[config.mk]
export PLATFORM = asap7
export DESIGN_NAME = uart_byte_rx
export DESIGN_NICKNAME = d
export VERILOG_FILES = /design/src/rtl/uart_byte_rx.sv
export SDC_FILE = /design/constraint.sdc
export NUM_CORES = 1
export LEC_CHECK = 0
export ABC_AREA = 1
export BUFFER_PORTS_ARGS = -buffer_cell BUFx2_ASAP7_75t_R
export CAP_MARGIN = 10
export CORE_ASPECT_RATIO = 2
export CORE_MARGIN = 1
export CORE_UTILIZATION = 55
export CORNER = TC
export CTS_CLUSTER_SIZE = 40
export DETAILED_ROUTE_END_ITERATION = 10
export GPL_ROUTABILITY_DRIVEN = 0
export GPL_TIMING_DRIVEN = 0
export PLACE_DENSITY_LB_ADDON = 0.2
export SYNTH_ARGS = -nofsm -noshare
export SYNTH_HDL_FRONTEND = slang
export SYNTH_SLANG_ARGS = --single-unit
[constraint.sdc]
# times in ps, capacitances in fF
create_clock -name clk -period 362 [get_ports clk]
set_clock_uncertainty 10 [all_clocks]
set_input_delay 72.4 -clock clk [delete_from_list [all_inputs] [get_ports clk]]
set_output_delay 72.4 -clock clk [all_outputs]
set_load 1 [all_outputs]
[src/rtl/uart_byte_rx.sv]
// uart_byte_rx: 8N1 UART receiver (LSB first) with a held valid/ack byte handshake.
//
// The raw line goes through a 2-flop synchronizer. Each bit is resolved by a 3-sample
// majority vote around mid-bit. The vote rejects single-cycle glitches and false starts.
//
// Ports:
//   clk      in   single clock, all state on posedge
//   n_reset  in   asynchronous active-low reset
//   rx       in   raw UART line, idle high, asynchronous to clk
//   data     out  received byte, stable while valid is high
//   valid    out  byte available, held until accepted with ack
//   ack      in   consumer accepts byte; ignored while valid is low
//   overrun  out  sticky: a completed byte was dropped because valid was still set
//   ferr     out  one-cycle pulse when the stop bit is sampled low
//   busy     out  receiver is not idle
//
// CLK_HZ / BAUD must be at least 8.
module uart_byte_rx #(
    parameter int unsigned CLK_HZ = 12000000,
    parameter int unsigned BAUD   = 115200
) (
    input  logic       clk,
    input  logic       n_reset,
    input  logic       rx,
    output logic [7:0] data,
    output logic       valid,
    input  logic       ack,
    output logic       overrun,
    output logic       ferr,
    output logic       busy
);

    localparam int unsigned Div     = CLK_HZ / BAUD;
    localparam int unsigned HalfDiv = Div / 2;
    localparam int unsigned Tw      = (Div > 1) ? $clog2(Div) : 1;

    localparam logic [Tw-1:0] TSamp0  = Tw'(HalfDiv - 1);
    localparam logic [Tw-1:0] TSamp1  = Tw'(HalfDiv);
    localparam logic [Tw-1:0] TDecide = Tw'(HalfDiv + 1);
    localparam logic [Tw-1:0] TLast   = Tw'(Div - 1);

    localparam logic [2:0] StIdle  = 3'd0;
    localparam logic [2:0] StStart = 3'd1;
    localparam logic [2:0] StData  = 3'd2;
    localparam logic [2:0] StStop  = 3'd3;
    localparam logic [2:0] StBreak = 3'd4;

    logic          rx_meta_q, rx_s_q;
    logic [2:0]    state_q, state_d;
    logic [Tw-1:0] t_q, t_d;
    logic [2:0]    idx_q, idx_d;
    logic [1:0]    samp_q, samp_d;
    logic [7:0]    shreg_q, shreg_d;
    logic [7:0]    data_q, data_d;
    logic          valid_q, valid_d;
    logic          overrun_q, overrun_d;
    logic          ferr_q, ferr_d;

    logic          maj;
    logic          at_decide;
    logic          at_last;
    logic          deliver;
    logic [Tw-1:0] t_inc;

    assign maj       = (samp_q[0] & samp_q[1]) | (samp_q[0] & rx_s_q) | (samp_q[1] & rx_s_q);
    assign at_decide = (t_q == TDecide);
    assign at_last   = (t_q == TLast);
    assign t_inc     = at_last ? '0 : t_q + Tw'(1);

    always_comb begin
        state_d   = state_q;
        t_d       = t_q;
        idx_d     = idx_q;
        samp_d    = samp_q;
        shreg_d   = shreg_q;
        data_d    = data_q;
        valid_d   = valid_q;
        overrun_d = overrun_q;
        ferr_d    = 1'b0;
        deliver   = 1'b0;

        // The first two votes are captured early; the third is live rx_s at the decision.
        if (t_q == TSamp0) samp_d[0] = rx_s_q;
        if (t_q == TSamp1) samp_d[1] = rx_s_q;

        case (state_q)
            StIdle: begin
                t_d   = '0;
                idx_d = '0;
                if (!rx_s_q) state_d = StStart;
            end
            StStart: begin
                t_d = t_inc;
                if (at_decide && maj) begin
                    state_d = StIdle;
                    t_d     = '0;
                end else if (at_last) begin
                    state_d = StData;
                    idx_d   = '0;
                end
            end
            StData: begin
                t_d = t_inc;
                if (at_decide) shreg_d[idx_q] = maj;
                if (at_last) begin
                    if (idx_q == 3'd7) state_d = StStop;
                    else               idx_d   = idx_q + 3'd1;
                end
            end
            StStop: begin
                t_d = t_inc;
                // Resolve at mid stop bit so a following start edge is not missed.
                if (at_decide) begin
                    t_d = '0;
                    if (maj) begin
                        deliver = 1'b1;
                        state_d = StIdle;
                    end else begin
                        ferr_d  = 1'b1;
                        state_d = StBreak;
                    end
                end
            end
            StBreak: begin
                t_d = '0;
                if (rx_s_q) state_d = StIdle;
            end
            default: begin
                state_d = StIdle;
                t_d     = '0;
                idx_d   = '0;
            end
        endcase

        if (deliver) begin
            if (!valid_q || ack) begin
                data_d    = shreg_q;
                valid_d   = 1'b1;
                overrun_d = 1'b0;
            end else begin
                overrun_d = 1'b1;
            end
        end else if (valid_q && ack) begin
            valid_d   = 1'b0;
            overrun_d = 1'b0;
        end
    end

    always_ff @(posedge clk or negedge n_reset) begin
        if (!n_reset) begin
            rx_meta_q <= 1'b1;
            rx_s_q    <= 1'b1;
            state_q   <= StIdle;
            t_q       <= '0;
            idx_q     <= '0;
            samp_q    <= 2'b11;
            shreg_q   <= '0;
            data_q    <= '0;
            valid_q   <= 1'b0;
            overrun_q <= 1'b0;
            ferr_q    <= 1'b0;
        end else begin
            rx_meta_q <= rx;
            rx_s_q    <= rx_meta_q;
            state_q   <= state_d;
            t_q       <= t_d;
            idx_q     <= idx_d;
            samp_q    <= samp_d;
            shreg_q   <= shreg_d;
            data_q    <= data_d;
            valid_q   <= valid_d;
            overrun_q <= overrun_d;
            ferr_q    <= ferr_d;
        end
    end

    assign data    = data_q;
    assign valid   = valid_q;
    assign overrun = overrun_q;
    assign ferr    = ferr_q;
    assign busy    = (state_q != StIdle);

endmodule

[asap7_excerpts/config.mk]
# Some lines of asap7/config.mk
# A value set with ?= is a default, which the design's own settings replace.
export DONT_USE_CELLS          = *x1p*_ASAP7* *xp*_ASAP7*
export DONT_USE_CELLS          += SDF* ICG*
export PLACE_DENSITY ?= 0.60
export MIN_ROUTING_LAYER       ?= M2
export MIN_CLK_ROUTING_LAYER   ?= M4
export MAX_ROUTING_LAYER       ?= M7
[asap7_excerpts/tech.lef]
# Some lines of asap7/lef/asap7_tech_1x_201209.lef
LAYER M2
  TYPE ROUTING ;
  DIRECTION HORIZONTAL ;
  WIDTH 0.018 ;
  PITCH 0.045 0.036 ;
END M2
LAYER M3
  TYPE ROUTING ;
  DIRECTION VERTICAL ;
  PITCH 0.036 ;
  WIDTH 0.018 ;
END M3
LAYER M4
  TYPE ROUTING ;
  DIRECTION HORIZONTAL ;
  PITCH 0.048 ;
  WIDTH 0.024 ;
END M4
LAYER M5
  TYPE ROUTING ;
  DIRECTION VERTICAL ;
  PITCH 0.048 ;
  WIDTH 0.024 ;
END M5
LAYER M6
  TYPE ROUTING ;
  DIRECTION HORIZONTAL ;
  PITCH 0.064 ;
  WIDTH 0.032 ;
END M6
LAYER M7
  TYPE ROUTING ;
  DIRECTION VERTICAL ;
  PITCH 0.064 ;
  WIDTH 0.032 ;
  TYPE ROUTING ;
  DIRECTION VERTICAL ;
END M7
# Some lines of asap7/lef/asap7sc7p5t_28_R_1x_220121a.lef
SITE asap7sc7p5t
  CLASS CORE ;
  SIZE 0.054 BY 0.270 ;
END asap7sc7p5t
[asap7_excerpts/setRC.tcl]
# Some lines of asap7/setRC.tcl
# kohm/um and fF/um, for estimates until the routed wires are extracted.
set_layer_rc -layer M2 -resistance 4.62311E-02 -capacitance 1.84542E-01
set_layer_rc -layer M3 -resistance 3.63251E-02 -capacitance 1.53955E-01
set_layer_rc -layer M4 -resistance 2.03083E-02 -capacitance 1.89434E-01
set_layer_rc -layer M5 -resistance 1.93005E-02 -capacitance 1.71593E-01
set_layer_rc -layer M6 -resistance 1.18619E-02 -capacitance 1.76146E-01
set_layer_rc -layer M7 -resistance 1.25311E-02 -capacitance 1.47030E-01
set_wire_rc -signal -resistance 3.23151E-02 -capacitance 1.73323E-01
set_wire_rc -clock -resistance 5.13971E-02 -capacitance 1.44549E-01
[asap7_excerpts/cells.lib]
/* An excerpt, not the whole library; the values are those that the flow read. Cells: for some kinds
   of gate, the type with the most total area after synthesis of the first run. It also covers part
   of the worst setup path after synthesis of the first run. Delay tables are given for some arcs of
   that path, cut to the rows and columns near its slews and loads. Further tables are examples,
   with their first few index points only. All files have the units and conditions of the first.
   Other cells, attributes and tables are omitted. */
/* asap7/lib/NLDM/asap7sc7p5t_AO_RVT_TT_nldm_211120.lib.gz */
library (asap7sc7p5t_AO_RVT_TT_nldm_211120) {
  delay_model : table_lookup;
  capacitive_load_unit (1,ff);
  leakage_power_unit : "1pW";
  time_unit : "1ps";
  voltage_unit : "1V";
  input_threshold_pct_fall : 50;
  input_threshold_pct_rise : 50;
  nom_temperature : 25;
  nom_voltage : 0.7;
  output_threshold_pct_fall : 50;
  output_threshold_pct_rise : 50;
  slew_lower_threshold_pct_fall : 10;
  slew_lower_threshold_pct_rise : 10;
  slew_upper_threshold_pct_fall : 90;
  slew_upper_threshold_pct_rise : 90;
  operating_conditions (PVT_0P7V_25C) {
    process : 1;
    temperature : 25;
    voltage : 0.7;
  }
  lu_table_template (delay_template_7x7_x1) {
    variable_1 : input_net_transition;
    variable_2 : total_output_net_capacitance;
  }
  cell (AO21x2_ASAP7_75t_R) {
    area : 0.10206;
    pin (Y) {
      direction : output;
      function : "(A1 * A2) + (B)";
      max_capacitance : 92.16;
      timing () {
        related_pin : "A1";
        timing_sense : positive_unate;
        timing_type : combinational;
        cell_fall (delay_template_7x7_x1) {
          index_1 ("10, 20, 40, 80");
          index_2 ("1.44, 2.88, 5.76");
          values ( \
            "25.6917, 29.1681, 34.9186", \
            "28.9825, 32.4551, 38.2093", \
            "35.1656, 38.66, 44.4161", \
            "44.5791, 48.2551, 54.2084" \
          );
        }
      }
    }
    pin (A1) {
      direction : input;
      capacitance : 0.556339;
    }
    pin (A2) {
      direction : input;
      capacitance : 0.5718;
    }
    pin (B) {
      direction : input;
      capacitance : 0.572446;
    }
  }
}
/* asap7/lib/NLDM/asap7sc7p5t_INVBUF_RVT_TT_nldm_220122.lib.gz */
library (asap7sc7p5t_INVBUF_RVT_TT_nldm_211120) {
  lu_table_template (delay_template_7x7_x1) {
    variable_1 : input_net_transition;
    variable_2 : total_output_net_capacitance;
  }
  cell (INVx1_ASAP7_75t_R) {
    area : 0.04374;
    leakage_power () {
      value : 51.1588;
    }
    pin (Y) {
      direction : output;
      function : "!A";
      max_capacitance : 46.08;
    }
    pin (A) {
      direction : input;
      capacitance : 0.619928;
    }
  }
  cell (INVx2_ASAP7_75t_R) {
    area : 0.05832;
    pin (Y) {
      direction : output;
      function : "!A";
      max_capacitance : 92.16;
      timing () {
        related_pin : "A";
        timing_sense : negative_unate;
        timing_type : combinational;
        cell_rise (delay_template_7x7_x1) {
          index_1 ("40, 80");
          index_2 ("1.44, 2.88");
          values ( \
            "14.8689, 20.0835", \
            "20.0249, 27.2426" \
          );
        }
      }
    }
    pin (A) {
      direction : input;
      capacitance : 1.19281;
    }
  }
}
/* asap7/lib/NLDM/asap7sc7p5t_SEQ_RVT_TT_nldm_220123.lib */
library (asap7sc7p5t_SEQ_RVT_TT_nldm_220123) {
  lu_table_template (delay_template_7x7) {
    variable_1 : input_net_transition;
    variable_2 : total_output_net_capacitance;
  }
  power_lut_template (passive_power_template_7x1) {
    variable_1 : input_transition_time;
  }
  cell (DFFASRHQNx1_ASAP7_75t_R) {
    area : 0.37908;
    leakage_power () {
      value : 288.555;
    }
    pin (QN) {
      direction : output;
      function : "IQN";
      max_capacitance : 46.08;
      timing () {
        related_pin : "CLK";
        timing_sense : non_unate;
        timing_type : rising_edge;
        cell_fall (delay_template_7x7) {
          index_1 ("5, 10");
          index_2 ("2.88, 5.76");
          values ( \
            "67.2161, 80.6453", \
            "68.9454, 82.3745" \
          );
        }
      }
    }
    pin (CLK) {
      direction : input;
      capacitance : 0.462899;
      internal_power () {
        when : "(!D * !RESETN * !SETN * !QN)";
        rise_power (passive_power_template_7x1) {
          index_1 ("5, 10");
          values ( \
            "0.267014, 0.264108" \
          );
        }
      }
    }
    pin (D) {
      direction : input;
      capacitance : 0.561679;
    }
    pin (RESETN) {
      direction : input;
      capacitance : 0.73979;
    }
    pin (SETN) {
      direction : input;
      capacitance : 1.07945;
    }
    ff (IQN,IQNN) {
      clear : "!SETN";
      clocked_on : "CLK";
      next_state : "!D";
      preset : "!RESETN";
    }
  }
}
/* asap7/lib/NLDM/asap7sc7p5t_SIMPLE_RVT_TT_nldm_211120.lib.gz */
library (asap7sc7p5t_SIMPLE_RVT_TT_nldm_211120) {
  lu_table_template (delay_template_7x7_x1) {
    variable_1 : input_net_transition;
    variable_2 : total_output_net_capacitance;
  }
  cell (NAND2x1_ASAP7_75t_R) {
    area : 0.08748;
    leakage_power () {
      value : 91.2355;
    }
    pin (Y) {
      direction : output;
      function : "(!A) + (!B)";
      max_capacitance : 46.08;
    }
    pin (A) {
      direction : input;
      capacitance : 0.990183;
    }
    pin (B) {
      direction : input;
      capacitance : 0.990331;
    }
  }
  cell (NAND2x2_ASAP7_75t_R) {
    area : 0.1458;
    pin (Y) {
      direction : output;
      function : "(!A) + (!B)";
      max_capacitance : 92.16;
      timing () {
        related_pin : "A";
        timing_sense : negative_unate;
        timing_type : combinational;
        cell_rise (delay_template_7x7_x1) {
          index_1 ("10, 20, 40");
          index_2 ("1.44, 2.88");
          values ( \
            "12.0015, 14.9962", \
            "15.6461, 18.69", \
            "21.1904, 25.2834" \
          );
        }
      }
      timing () {
        related_pin : "B";
        timing_sense : negative_unate;
        timing_type : combinational;
        cell_rise (delay_template_7x7_x1) {
          index_1 ("20, 40");
          index_2 ("2.88, 5.76, 11.52");
          values ( \
            "16.9193, 22.8014, 34.3481", \
            "22.6464, 30.0821, 42.0118" \
          );
        }
      }
    }
    pin (A) {
      direction : input;
      capacitance : 1.92205;
    }
    pin (B) {
      direction : input;
      capacitance : 2.03952;
    }
  }
  cell (NOR2x1_ASAP7_75t_R) {
    area : 0.08748;
    leakage_power () {
      value : 82.0628;
    }
    pin (Y) {
      direction : output;
      function : "(!A * !B)";
      max_capacitance : 46.08;
    }
    pin (A) {
      direction : input;
      capacitance : 1.00136;
    }
    pin (B) {
      direction : input;
      capacitance : 1.01718;
    }
  }
  cell (NOR2x2_ASAP7_75t_R) {
    area : 0.1458;
    pin (Y) {
      direction : output;
      function : "(!A * !B)";
      max_capacitance : 92.16;
      timing () {
        related_pin : "B";
        timing_sense : negative_unate;
        timing_type : combinational;
        cell_fall (delay_template_7x7_x1) {
          index_1 ("10, 20, 40, 80");
          index_2 ("1.44, 2.88, 5.76");
          values ( \
            "9.17407, 11.6296, 16.5004", \
            "11.8038, 14.945, 20.0166", \
            "15.4181, 19.7415, 26.3428", \
            "20.3562, 26.1443, 35.2838" \
          );
        }
      }
    }
    pin (A) {
      direction : input;
      capacitance : 1.93079;
    }
    pin (B) {
      direction : input;
      capacitance : 2.05083;
    }
  }
}
; ---- Word-level counts from Yosys, hierarchy flattened
; Cells that the tools add are included.
[totals]
register_bits = 36
input_bits = 4
[op_classes]
bitwise = 6
mux = 32
add_sub_neg = 2
n_reduce_logical = 14
eq_ne = 19
n_lt_le_gt_ge = 2
[ops]
columns = operator, count
row1 = 3-bit 2-to-1 mux, 12
row2 = 7-bit by 6-bit == test with 1-bit output (second input constant), 3
row3 = 7-bit 2-to-1 mux, 3
row4 = 7-bit one-hot mux with 3 select lines, 1
row5 = 2-bit != test (second input constant), 8
row6 = 3-bit one-hot mux with 5 select lines, 1
row7 = 1-bit 2-to-1 mux, 12
row8 = 3-bit one-hot mux with 3 select lines, 1
row9 = 8-bit bitwise mux, 1
row10 = 7-bit by 1-bit adder with 7-bit output (second input constant), 1
row11 = 7-bit == test (second input constant), 1
row12 = 3-bit by 2-bit == test with 1-bit output (second input constant), 2
row13 = 3-bit == test (second input constant), 2
row14 = 2-bit AND reduction, 3
row15 = 6-bit AND reduction, 1
row16 = 5-bit AND reduction, 1
row17 = 3-bit by 4-bit less-than comparator with 1-bit output (second input constant), 1
row18 = 3-bit by 1-bit adder with 3-bit output (second input constant), 1
row19 = 1-bit AND, 3
row20 = 1-bit demux with 3-bit select, 1
row21 = 3-bit by 1-bit == test with 1-bit output (second input constant), 1
row22 = 3-bit by 1-bit >= comparator with 1-bit output (second input constant), 1
row23 = 1-bit logical AND, 3
row24 = 3-bit zero test, 1
row25 = other kinds (9), 10

; ---- Depth between registers and ports, before layout
; Gate-level depths: netlist of the first run.
[logic_depth]
word_depth = 8
ltp_mapped = 9
mapped_depth_nobuf = 9

; ---- Worst setup path after synthesis of the first run
; Ideal clock, no wire load.
[synth_timing]
kind = reg-to-reg
start = reg t_q[1]
end = reg shreg_q[2]
setup_slack_ps = 85.6
setup_ps = 19.5
stages_incl_launch_ff = 9
t_arrival_ps = 246.9
path_cell_list = DFFASRHQNx1 INVx2 NOR2x2 NAND2x2 NOR2x2 NAND2x2 NOR2x2 AO21x2 NAND2x2
[synth_between]
elab_chain_cells = 2
[synth_lines]
columns = element, line
row1 = "start, declared", 50  ; logic [Tw-1:0] t_q, t_d;
row2 = "start signal, assigned", 166  ; t_q <= t_d;
row3 = 7-bit by 6-bit == test with 1-bit output, 66  ; assign at_decide = (t_q == TDecide);
row4 = 2-bit AND reduction (no line), --
row5 = "end signal, assigned", 169  ; shreg_q <= shreg_d;
row6 = "end, declared", 53  ; logic [7:0] shreg_q, shreg_d;
; Every way passes these cells.
; A chain may end at the register's enable or synchronous reset.

; ---- Worst setup path in the final report of the first run
[layout_timing]
start = reg state_q[2]
end = out busy
[layout_between]
elab_chain_cells = 1
[layout_lines]
columns = element, line
row1 = "start, declared", 49  ; logic [2:0] state_q, state_d;
row2 = "start signal, assigned", 153  ; state_q <= StIdle;
row3 = "start signal, assigned", 165  ; state_q <= state_d;
row4 = 3-bit nonzero test, 181  ; assign busy = (state_q != StIdle);
row5 = "end, declared", 30  ; output logic busy
; Every way passes these cells.

; ---- Cells and area after synthesis of the first run, for the excerpt's cell types
[synth_cell_usage]
columns = cell, count, total_area_um2
row1 = DFFASRHQNx1, 36, 13.647
row2 = NAND2x1, 32, 2.799
row3 = NOR2x1, 32, 2.799
row4 = INVx1, 38, 1.662
row5 = NOR2x2, 7, 1.021
row6 = NAND2x2, 6, 0.875
row7 = INVx2, 5, 0.292
row8 = AO21x2, 1, 0.102
row9 = types not in the excerpt (14), 82, 8.719
row10 = total, 239, 31.916

; ---- Slew, load and delay along the worst setup path after synthesis of the first run
; Ideal clock, no wire load.
[synth_path_start]
kind = reg-to-reg
launch_clk_at_ps = 0.0
[synth_path_arcs]
columns = cell, arc, edges, input_slew_ps, fanout, output_load_fF, cell_delay_ps
row1 = DFFASRHQNx1, CLK to QN, rise to fall, 0.0, 5, 4.69, 73.9
row2 = INVx2, A to Y, fall to rise, 49.6, 2, 2.62, 20.8
row3 = NOR2x2, B to Y, rise to fall, 23.8, 1, 2.04, 13.9
row4 = NAND2x2, B to Y, fall to rise, 23.5, 3, 4.23, 20.8
row5 = NOR2x2, B to Y, rise to fall, 27.8, 3, 4.67, 20.3
row6 = NAND2x2, B to Y, fall to rise, 26.6, 6, 6.90, 27.5
row7 = NOR2x2, B to Y, rise to fall, 41.2, 7, 5.21, 25.3
row8 = AO21x2, A1 to Y, fall to fall, 30.2, 1, 1.85, 33.1
row9 = NAND2x2, A to Y, fall to rise, 13.0, 1, 0.56, 11.3
[synth_path_end]
t_arrival_ps = 246.9
t_required_ps = 332.5
setup_slack_ps = 85.6

==> qor.csv, run 1 <==
metric;value;unit
Iteration-0 DRC Markers;23;
Via density;5.30;
maximum root-to-sink buffer count;2;
final worst path period need;313;ps
CTS Sinks;36;
Internal Pwr Total;101;uW
Post-route DRC;0;
CTS H-Tree Depth;2;
clock share of power;0.466;
multi-input logic area;15.9;um2
CP startpoint;state_q[2];
sw power;48.1;uW
Warnings, synthesis;1;
Num CTS Buffers;5;
Ports;16;
worst setup path endpoint;busy;
leakage;0.0296;uW
Max Cap Viol;0;
Final Setup Violations;0;
top_reg_cell synth;DFFASRHQNx1;
DRT Pass-1 Iters;2;
# diodes;0;
Final Slew Violations;0;
Slew HR;0.490;
CTS tree;built;
post-synth top area share;0.428;
CP Max Fanout;6;
FILL cells;342;
maximum vdd drop;2.31;mV
Wirelength per Cell;1.35;um
post-route cell area;37.6;um2
Skew-Pair Late Insertion Delay;54;ps
share of synthesized registers carrying an async set or reset;1.00;
vias in the first global route;2031;
vias;1991;
share of layout cells above drive strength 1;0.221;
Routed Antenna Nets;0;
FF-to-FF Start;t_q[0];
Flop pwr share;0.483;
detailed-placement wirelength estimate;416;um
switch share;0.323;
Core Rows;39;
Synth Instances;239;
total gr overflow;0;
Die H;12.8;um
core area;56.3;um2
die area;94.3;um2
FF-to-FF setup slack;60;ps
commonest non-fill, non-tap cell in the layout;INVx1;
top cells by area, synth;DFFASRHQNx1 43%, NAND2x1 8.8%, NOR2x1 8.8%;
largest net degree at the start of global routing;37;
Mapped Area;31.9;um2
Crit Path Class;flop to output pin;
Worst EP required;280;ps
synthesis-to-finish area growth;17.9;%
CTS root buffer;BUFx2;
P per Cell Area;3970;nW/um2
Synth area leader;DFFASRHQNx1;
PostCTS Resize Cnt;0;
commonest non-fill, non-tap cells in the layout;38 x INVx1, 36 x DFFASRHQNx1, 36 x TIEHIx1;
first-pass GRT wire length;882;um
Final Hold Viols;0;
Fin Setup TNS;0;ps
placed inst area;36.8;um2
WL final;509;um
Slew @ Worst Pin;163;ps
# nets final;301;
worst r2r dst;idx_q[2];
Die Width;7.39;um
Post-Syn Area per Cell;0.134;um2
Worst Path Arrival;230;ps
status;completed;
CP Capture Type;output pin;
critical path launch point type;flop;
Tot GR Track Use;0.0749;
sequential standard cell area;13.6;um2
IO Port Bufs;15;
RSZ-0062 raised after global routing;false;
combinational fraction of design power;0.051;
part of the Yosys area used for sequential elements;0.428;
Hold Crit Class;primary input to flop;
crit share post-route;0.863;
clock slew seen by the registers of the worst setup and hold paths;33;ps
Yosys reg bits;36;
Max Clock Freq;3.20;GHz
Initial Util;0.567;
Reg2Reg Depth;7;
Cell variety after synth;22;
cells by family (layout without fill, tap and decap cells):
kind of cell    after synthesis  in the layout  synth area share
compound gates               42             42             0.139
xor+xnor                      1              1           0.00503
buf+inv                      46             70            0.0731
flops                        36             36             0.428
other cells                   1             36           0.00137
simple gates                113            113             0.354
layer usage:
layer / part of all wire / vias to the layer above / routed length, um / GRT usage
M7: 0 / - / 0 / 0
M6: 0 / 0 / 0 / 0
M5: 0.028 / 0 / 14 / 0.0257
M4: 0.049 / 18 / 25 / 0.0208
M3: 0.64 / 50 / 327 / 0.189
M2: 0.28 / 1100 / 141 / 0.118
M1: - / 823 / - / -
synthesized netlist by cell type, types with 2 or more instances:
master	count
AND2x2	9
AND3x1	15
AND4x2	2
AO21x1	13
AOI21x1	10
BUFx6f	2
DFFASRHQNx1	36
INVx1	38
INVx2	5
NAND2x1	32
NAND2x2	6
NAND3x1	6
NOR2x1	32
NOR2x2	7
OA21x2	5
OAI21x1	13
OR4x2	3
layout make-up:
type / count / area share
Multi-Input combinational cell: 156 / 0.422
Sequential cell: 36 / 0.363
Tap cell: 78 / 0.0605
Inverter: 44 / 0.0543
Tie cell: 36 / 0.0419
Timing Repair Buffer: 16 / 0.0310
Clock buffer: 6 / 0.0151
Buffer: 2 / 0.00775
Clock inverter: 2 / 0.00426
worst max-delay path, stage by stage (launching register included):
cell	delay, ps
DFFASRHQNx1	91
NAND2x2	29
INVx1	20
NAND2x1	14
BUFx2	23
power by group through the flow:
| stage | clock network (uW) | registers (uW) | logic [uW] |
|---|---|---|---|
| floorplan | 0 | 74.7 | 4.24 |
| global placement | 0 | 74.7 | 7.30 |
| detailed placement | 0 | 74.7 | 7.36 |
| CTS | 70.9 | 72.0 | 7.37 |
| global route | 74.7 | 71.9 | 8.33 |
| finish | 69.5 | 72.0 | 7.62 |
timing repair:
item	CTS	global route
hold buffers	0	1
endpoints found under the hold margin	0	1
setup buffers	0	0
worst min-delay path by stage:
stage / endpoint / cells past startpoint / start
after floorplan: rx_meta_q / 0 / n_reset
after global placement: rx_s_q / 1 / rx_meta_q
after detailed placement: rx_s_q / 1 / rx_meta_q
after CTS: rx_meta_q / 1 / rx
after global routing: rx_meta_q / 2 / rx
final: rx_meta_q / 2 / rx
flip-flops by register name, indices dropped and copies added, names as in the netlist:
name and count:
ferr 1, rx_s_q 1, shreg_q 8, valid 1
samp_q 2, t_q 7, overrun 1, idx_q 3
rx_meta_q 1, state_q 3, data 8
metrics by stage:
step                instances  utilization  total power, uW  setup slack, ps  hold slack (ps)
floorplan                 274            -             78.9             85.6             35.7
global placement          367        0.654             82.0             64.4             37.0
detailed placement        367        0.654             82.1             61.6             37.6
CTS                       375        0.667              150             47.4             2.04
global route              376        0.668              155             39.4             16.3
finish                    376        0.668              149             49.4             20.6
Note: power is estimated with default switching activity, not from simulation.
==> inputs of run 2 (changes only) <==
CORE_UTILIZATION = 60   (was 55)
==> run 2 against run 1 <==
Count of clock-buffer cells in the layout rose by 2; worst hold slack improved by 1.3 ps; largest power group is now the clock network; clock power rose by 23%; highest routed layer unchanged; power rose by 11%.
==> qor.csv, run 2 (synthesis gave the netlist of run 1 again) <==
metric;value;unit
status;completed;
die area;88.1;um2
worst r2r dst;idx_q[2];
Num CTS Buffers;5;
CP Cell Sequence;NAND2x2 > INVx1 > NAND2x1 > BUFx2;
Final Slew Violations;0;
DRT Pass-1 Iters;4;
M2 Routed Length;142;um
CTS Sinks;36;
vias in the first global route;1990;
CTS root buffer;BUFx2;
Worst Path Arrival;228;ps
Via density;5.41;
Initial Util;0.623;
HP Start;rx;
Tot GR Track Use;0.0766;
Cells on Worst Hold Path;2;
Reg2Reg Depth;7;
CTS H-Tree Depth;2;
placed inst area;36.7;um2
final worst path period need;310;ps
vias;2014;
Core Rows;37;
maximum root-to-sink buffer count;2;
WL final;498;um
Crit Path Class;flop to output pin;
synthesis-to-finish area growth;18.2;%
P per Cell Area;4370;nW/um2
clock slew seen by the registers of the worst setup and hold paths;31;ps
Post-route DRC;0;
Die H;12.3;um
M3 wire len;313;um
commonest non-fill, non-tap cells in the layout;38 x INVx1, 36 x DFFASRHQNx1, 36 x TIEHIx1;
# Post-CTS Setup Buffers;0;
# diodes;0;
detailed-placement wirelength estimate;401;um
leakage;0.0300;uW
Slew HR;0.446;
commonest non-fill, non-tap cell in the layout;INVx1;
Max stage delay on crit path;90;ps
maximum vdd drop;2.52;mV
Ports;16;
post-route cell area;37.7;um2
Finished Core Util;0.736;
first-pass GRT wire length;849;um
Hold Crit Class;primary input to flop;
Fin Setup TNS;0;ps
Final Hold Viols;0;
critical path launch point type;flop;
FF-to-FF setup slack;61;ps
# nets final;301;
largest net degree at the start of global routing;37;
FF-to-FF Start;t_q[0];
Max Clock Freq;3.22;GHz
slowest stage cell, crit path;DFFASRHQNx1;
core area;51.2;um2
Routed Antenna Nets;0;
CTS tree;built;
total gr overflow;0;
Slew @ Worst Pin;177;ps
Iteration-0 DRC Markers;75;
Worst EP required;280;ps
crit share post-route;0.858;
Die Width;7.16;um
M4 routed WL;27;um
Skew-Pair Late Insertion Delay;54;ps
CP Max Fanout;6;
IO Port Bufs;15;
WHS;21.9;ps
hold worst-path end;rx_meta_q;
Wirelength per Cell;1.34;um
share of layout cells above drive strength 1;0.221;
Max Cap Viol;0;
Final Setup Violations;0;
RSZ-0062 raised after global routing;false;
CP Capture Type;output pin;
-- run 2: worst max-delay path, delay by kind of cell (launching register included) --
family,cells,cell delay [ps]
DFF,1,90
and+or+nand+nor,2,42
buffers and inverters,2,42
-- run 2: cell type report --
cell class | count | area (um2)
Multi-Input combinational cell | 156 | 15.9
Sequential cell | 36 | 13.6
Fill cell | 278 | 13.5
Tap cell | 74 | 2.16
Inverter | 44 | 2.04
Tie cell | 36 | 1.57
Timing Repair Buffer | 16 | 1.17
Clock buffer | 8 | 0.948
Buffer | 2 | 0.292
-- run 2: per-stage QoR --
stage          std cells  total power [uW]  worst slack (ps)
2_1_floorplan        274              78.9              85.6
3_3_place_gp         363              82.0              64.3
3_5_place_dp         363              82.0              63.5
4_1_cts              371               166              48.8
5_1_grt              372               170              41.5
6_report             372               165              51.6
-- run 2: repair_timing --
| item | in CTS | in global routing |
|---|---|---|
| endpoints found under the hold margin | 0 | 1 |
| hold buffers | 0 | 1 |
| gates resized for setup | 0 | 0 |
| endpoints found under the setup margin | 0 | 0 |
-- run 2: worst max-delay path by stage --
stage / cells after the start / slack (ps) / from / end
final: 4 / 52 / state_q[2] / busy
after global routing: 4 / 42 / state_q[2] / busy
after CTS: 4 / 49 / state_q[2] / busy
after detailed placement: 7 / 63 / t_q[0] / idx_q[2]
after global placement: 7 / 64 / t_q[0] / idx_q[0]
after floorplan: 8 / 86 / t_q[1] / shreg_q[2]
-- run 2: power breakdown --
part / switching (uW) / leakage, uW / total (uW) / internal, uW
Combinational: 6.41 / 0.0232 / 7.59 / 1.16
Sequential: 0.224 / 0.00561 / 72.1 / 71.9
Clock: 39.0 / 0.00119 / 85.2 / 46.2
-- run 2: layer usage --
metal | global-route usage | part of all wire | vias to the layer above
M3 | 0.191 | 0.63 | 54
M6 | 0 | 0 | 0
M7 | 0 | 0 | -
M4 | 0.0225 | 0.054 | 15
M1 | - | - | 823
M2 | 0.122 | 0.29 | 1122
M5 | 0.0298 | 0.030 | 0
==> inputs of run 3 (changes only) <==
CELL_PAD_IN_SITES_DETAIL_PLACEMENT = 0   (was unset)
CELL_PAD_IN_SITES_GLOBAL_PLACEMENT = 1   (was unset)
CORE_UTILIZATION = 49   (was 60)
==> run 3 against run 2 <==
Sequential share of layout area stayed put; first-iteration DRC count decreased by 72%; utilization fell by 14 points; highest routed layer unchanged; power is 5.4% lower; sequential cell count unchanged; critical path depth stayed put; critical path type unchanged; global-route usage decreased by 0.92 points.
==> qor.csv, run 3 (synthesis gave the netlist of run 1 again) <==
metric;value;unit
status;completed;
Final Setup Violations;0;
Max Clock Freq;3.23;GHz
CP Capture Type;output pin;
leakage;0.0297;uW
switch share;0.278;
Wirelength per Cell;1.37;um
worst r2r dst;idx_q[0];
Slew @ Worst Pin;162;ps
combinational fraction of design power;0.048;
Die Width;7.71;um
first-pass GRT wire length;884;um
Initial Util;0.508;
Worst Path Arrival;228;ps
commonest non-fill, non-tap cell in the layout;INVx1;
Reg2Reg Depth;7;
FF-to-FF Start;t_q[0];
vias in the first global route;2012;
Hold Crit Class;primary input to flop;
# diodes;0;
die area;103;um2
RSZ-0062 raised after global routing;false;
IO Port Bufs;15;
Max Cap Viol;0;
CTS tree;built;
Via density;5.19;
Final Slew Violations;0;
share of layout cells above drive strength 1;0.216;
Worst EP required;280;ps
Skew-Pair Late Insertion Delay;55;ps
clock slew seen by the registers of the worst setup and hold paths;19;ps
maximum root-to-sink buffer count;2;
CTS root buffer;BUFx4;
# Post-CTS Setup Buffers;0;
maximum vdd drop;4.15;mV
P per Cell Area;4140;nW/um2
DRT Pass-1 Iters;2;
Slew HR;0.493;
Finished Core Util;0.601;
Die H;13.4;um
sw power;43.4;uW
Internal Pwr Total;113;uW
M4 routed WL;20;um
FF-to-FF setup slack;62;ps
Crit Path Class;flop to output pin;
critical path launch point type;flop;
clock share of power;0.488;
Tot GR Track Use;0.0675;
Fin Setup TNS;0;ps
Final Hold Viols;0;
Flop pwr share;0.465;
Num CTS Buffers;5;
CP Max Fanout;6;
Cells on Worst Hold Path;1;
commonest non-fill, non-tap cells in the layout;38 x INVx1, 36 x DFFASRHQNx1, 36 x TIEHIx1;
Iteration-0 DRC Markers;21;
largest net degree at the start of global routing;37;
HP Start;rx;
hold worst-path end;rx_meta_q;
WL final;518;um
highest routed layer;M5;
Post-route DRC;0;
final worst path period need;310;ps
CTS Sinks;36;
core area;62.8;um2
M3 wire len;333;um
Routed Antenna Nets;0;
CTS H-Tree Depth;2;
vias;1962;
detailed-placement wirelength estimate;418;um
Core Rows;41;
synthesis-to-finish area growth;18.2;%
total gr overflow;0;
crit share post-route;0.856;
Ports;16;
# nets final;300;
hold_buf cts;0;
M2 Routed Length;151;um
PostCTS Resize Cnt;0;
## run 3: cell count changes in the layout (fill, tap and decap cells not counted), sizes merged
cell	before	now
BUF	26	24
## run 3: final cells by class
type	instances	area, um2
plain buffers	2	0.292
flip-flops and latches	36	13.6
inverters	44	2.04
fillers	378	25.0
tie cells	36	1.57
multi-input cells	156	15.9
well taps	82	2.39
clock buffers	7	0.787
repair buffers	15	1.09
## run 3: critical path, stage by stage (launching register included)
cell and delay (ps):
DFFASRHQNx1 87, NAND2x2 29, INVx1 20, NAND2x1 14, BUFx2 23
## run 3: power by group through the flow
stage	clock network [uW]	registers (uW)	logic (uW)
global placement	0	74.7	7.35
detailed placement	0	74.7	7.41
floorplan	0	74.7	4.24
global route	82.4	72.4	8.11
finish	76.0	72.5	7.46
CTS	78.2	72.5	7.42
## run 3: worst max-delay path by stage
stage / to / from / slack [ps] / cells past startpoint
detailed placement: idx_q[0] / t_q[0] / 59 / 7
CTS: busy / state_q[2] / 50 / 4
finish: busy / state_q[2] / 52 / 4
global route: busy / state_q[2] / 45 / 4
global placement: idx_q[0] / t_q[0] / 62 / 7
floorplan: shreg_q[2] / t_q[1] / 86 / 8
## run 3: layer usage
metal,GRT usage,vias to the layer above
M1,-,820
M2,0.105,1092
M3,0.174,38
M4,0.0182,12
M5,0.0215,0
M6,0,0
M7,0,-
## run 3: metrics by stage
step | hold slack (ps) | std cells | instance area, um2 | total power, uW | setup slack, ps
finish | 8.26 | 378 | 37.7 | 156 | 52.1
global route | 4.57 | 378 | 37.7 | 163 | 45.1
CTS | 6.72 | 378 | 37.7 | 158 | 49.7
detailed placement | 38.0 | 371 | 36.9 | 82.1 | 58.9
global placement | 37.0 | 371 | 36.9 | 82.1 | 62.2
floorplan | 35.7 | 274 | 33.4 | 78.9 | 85.6
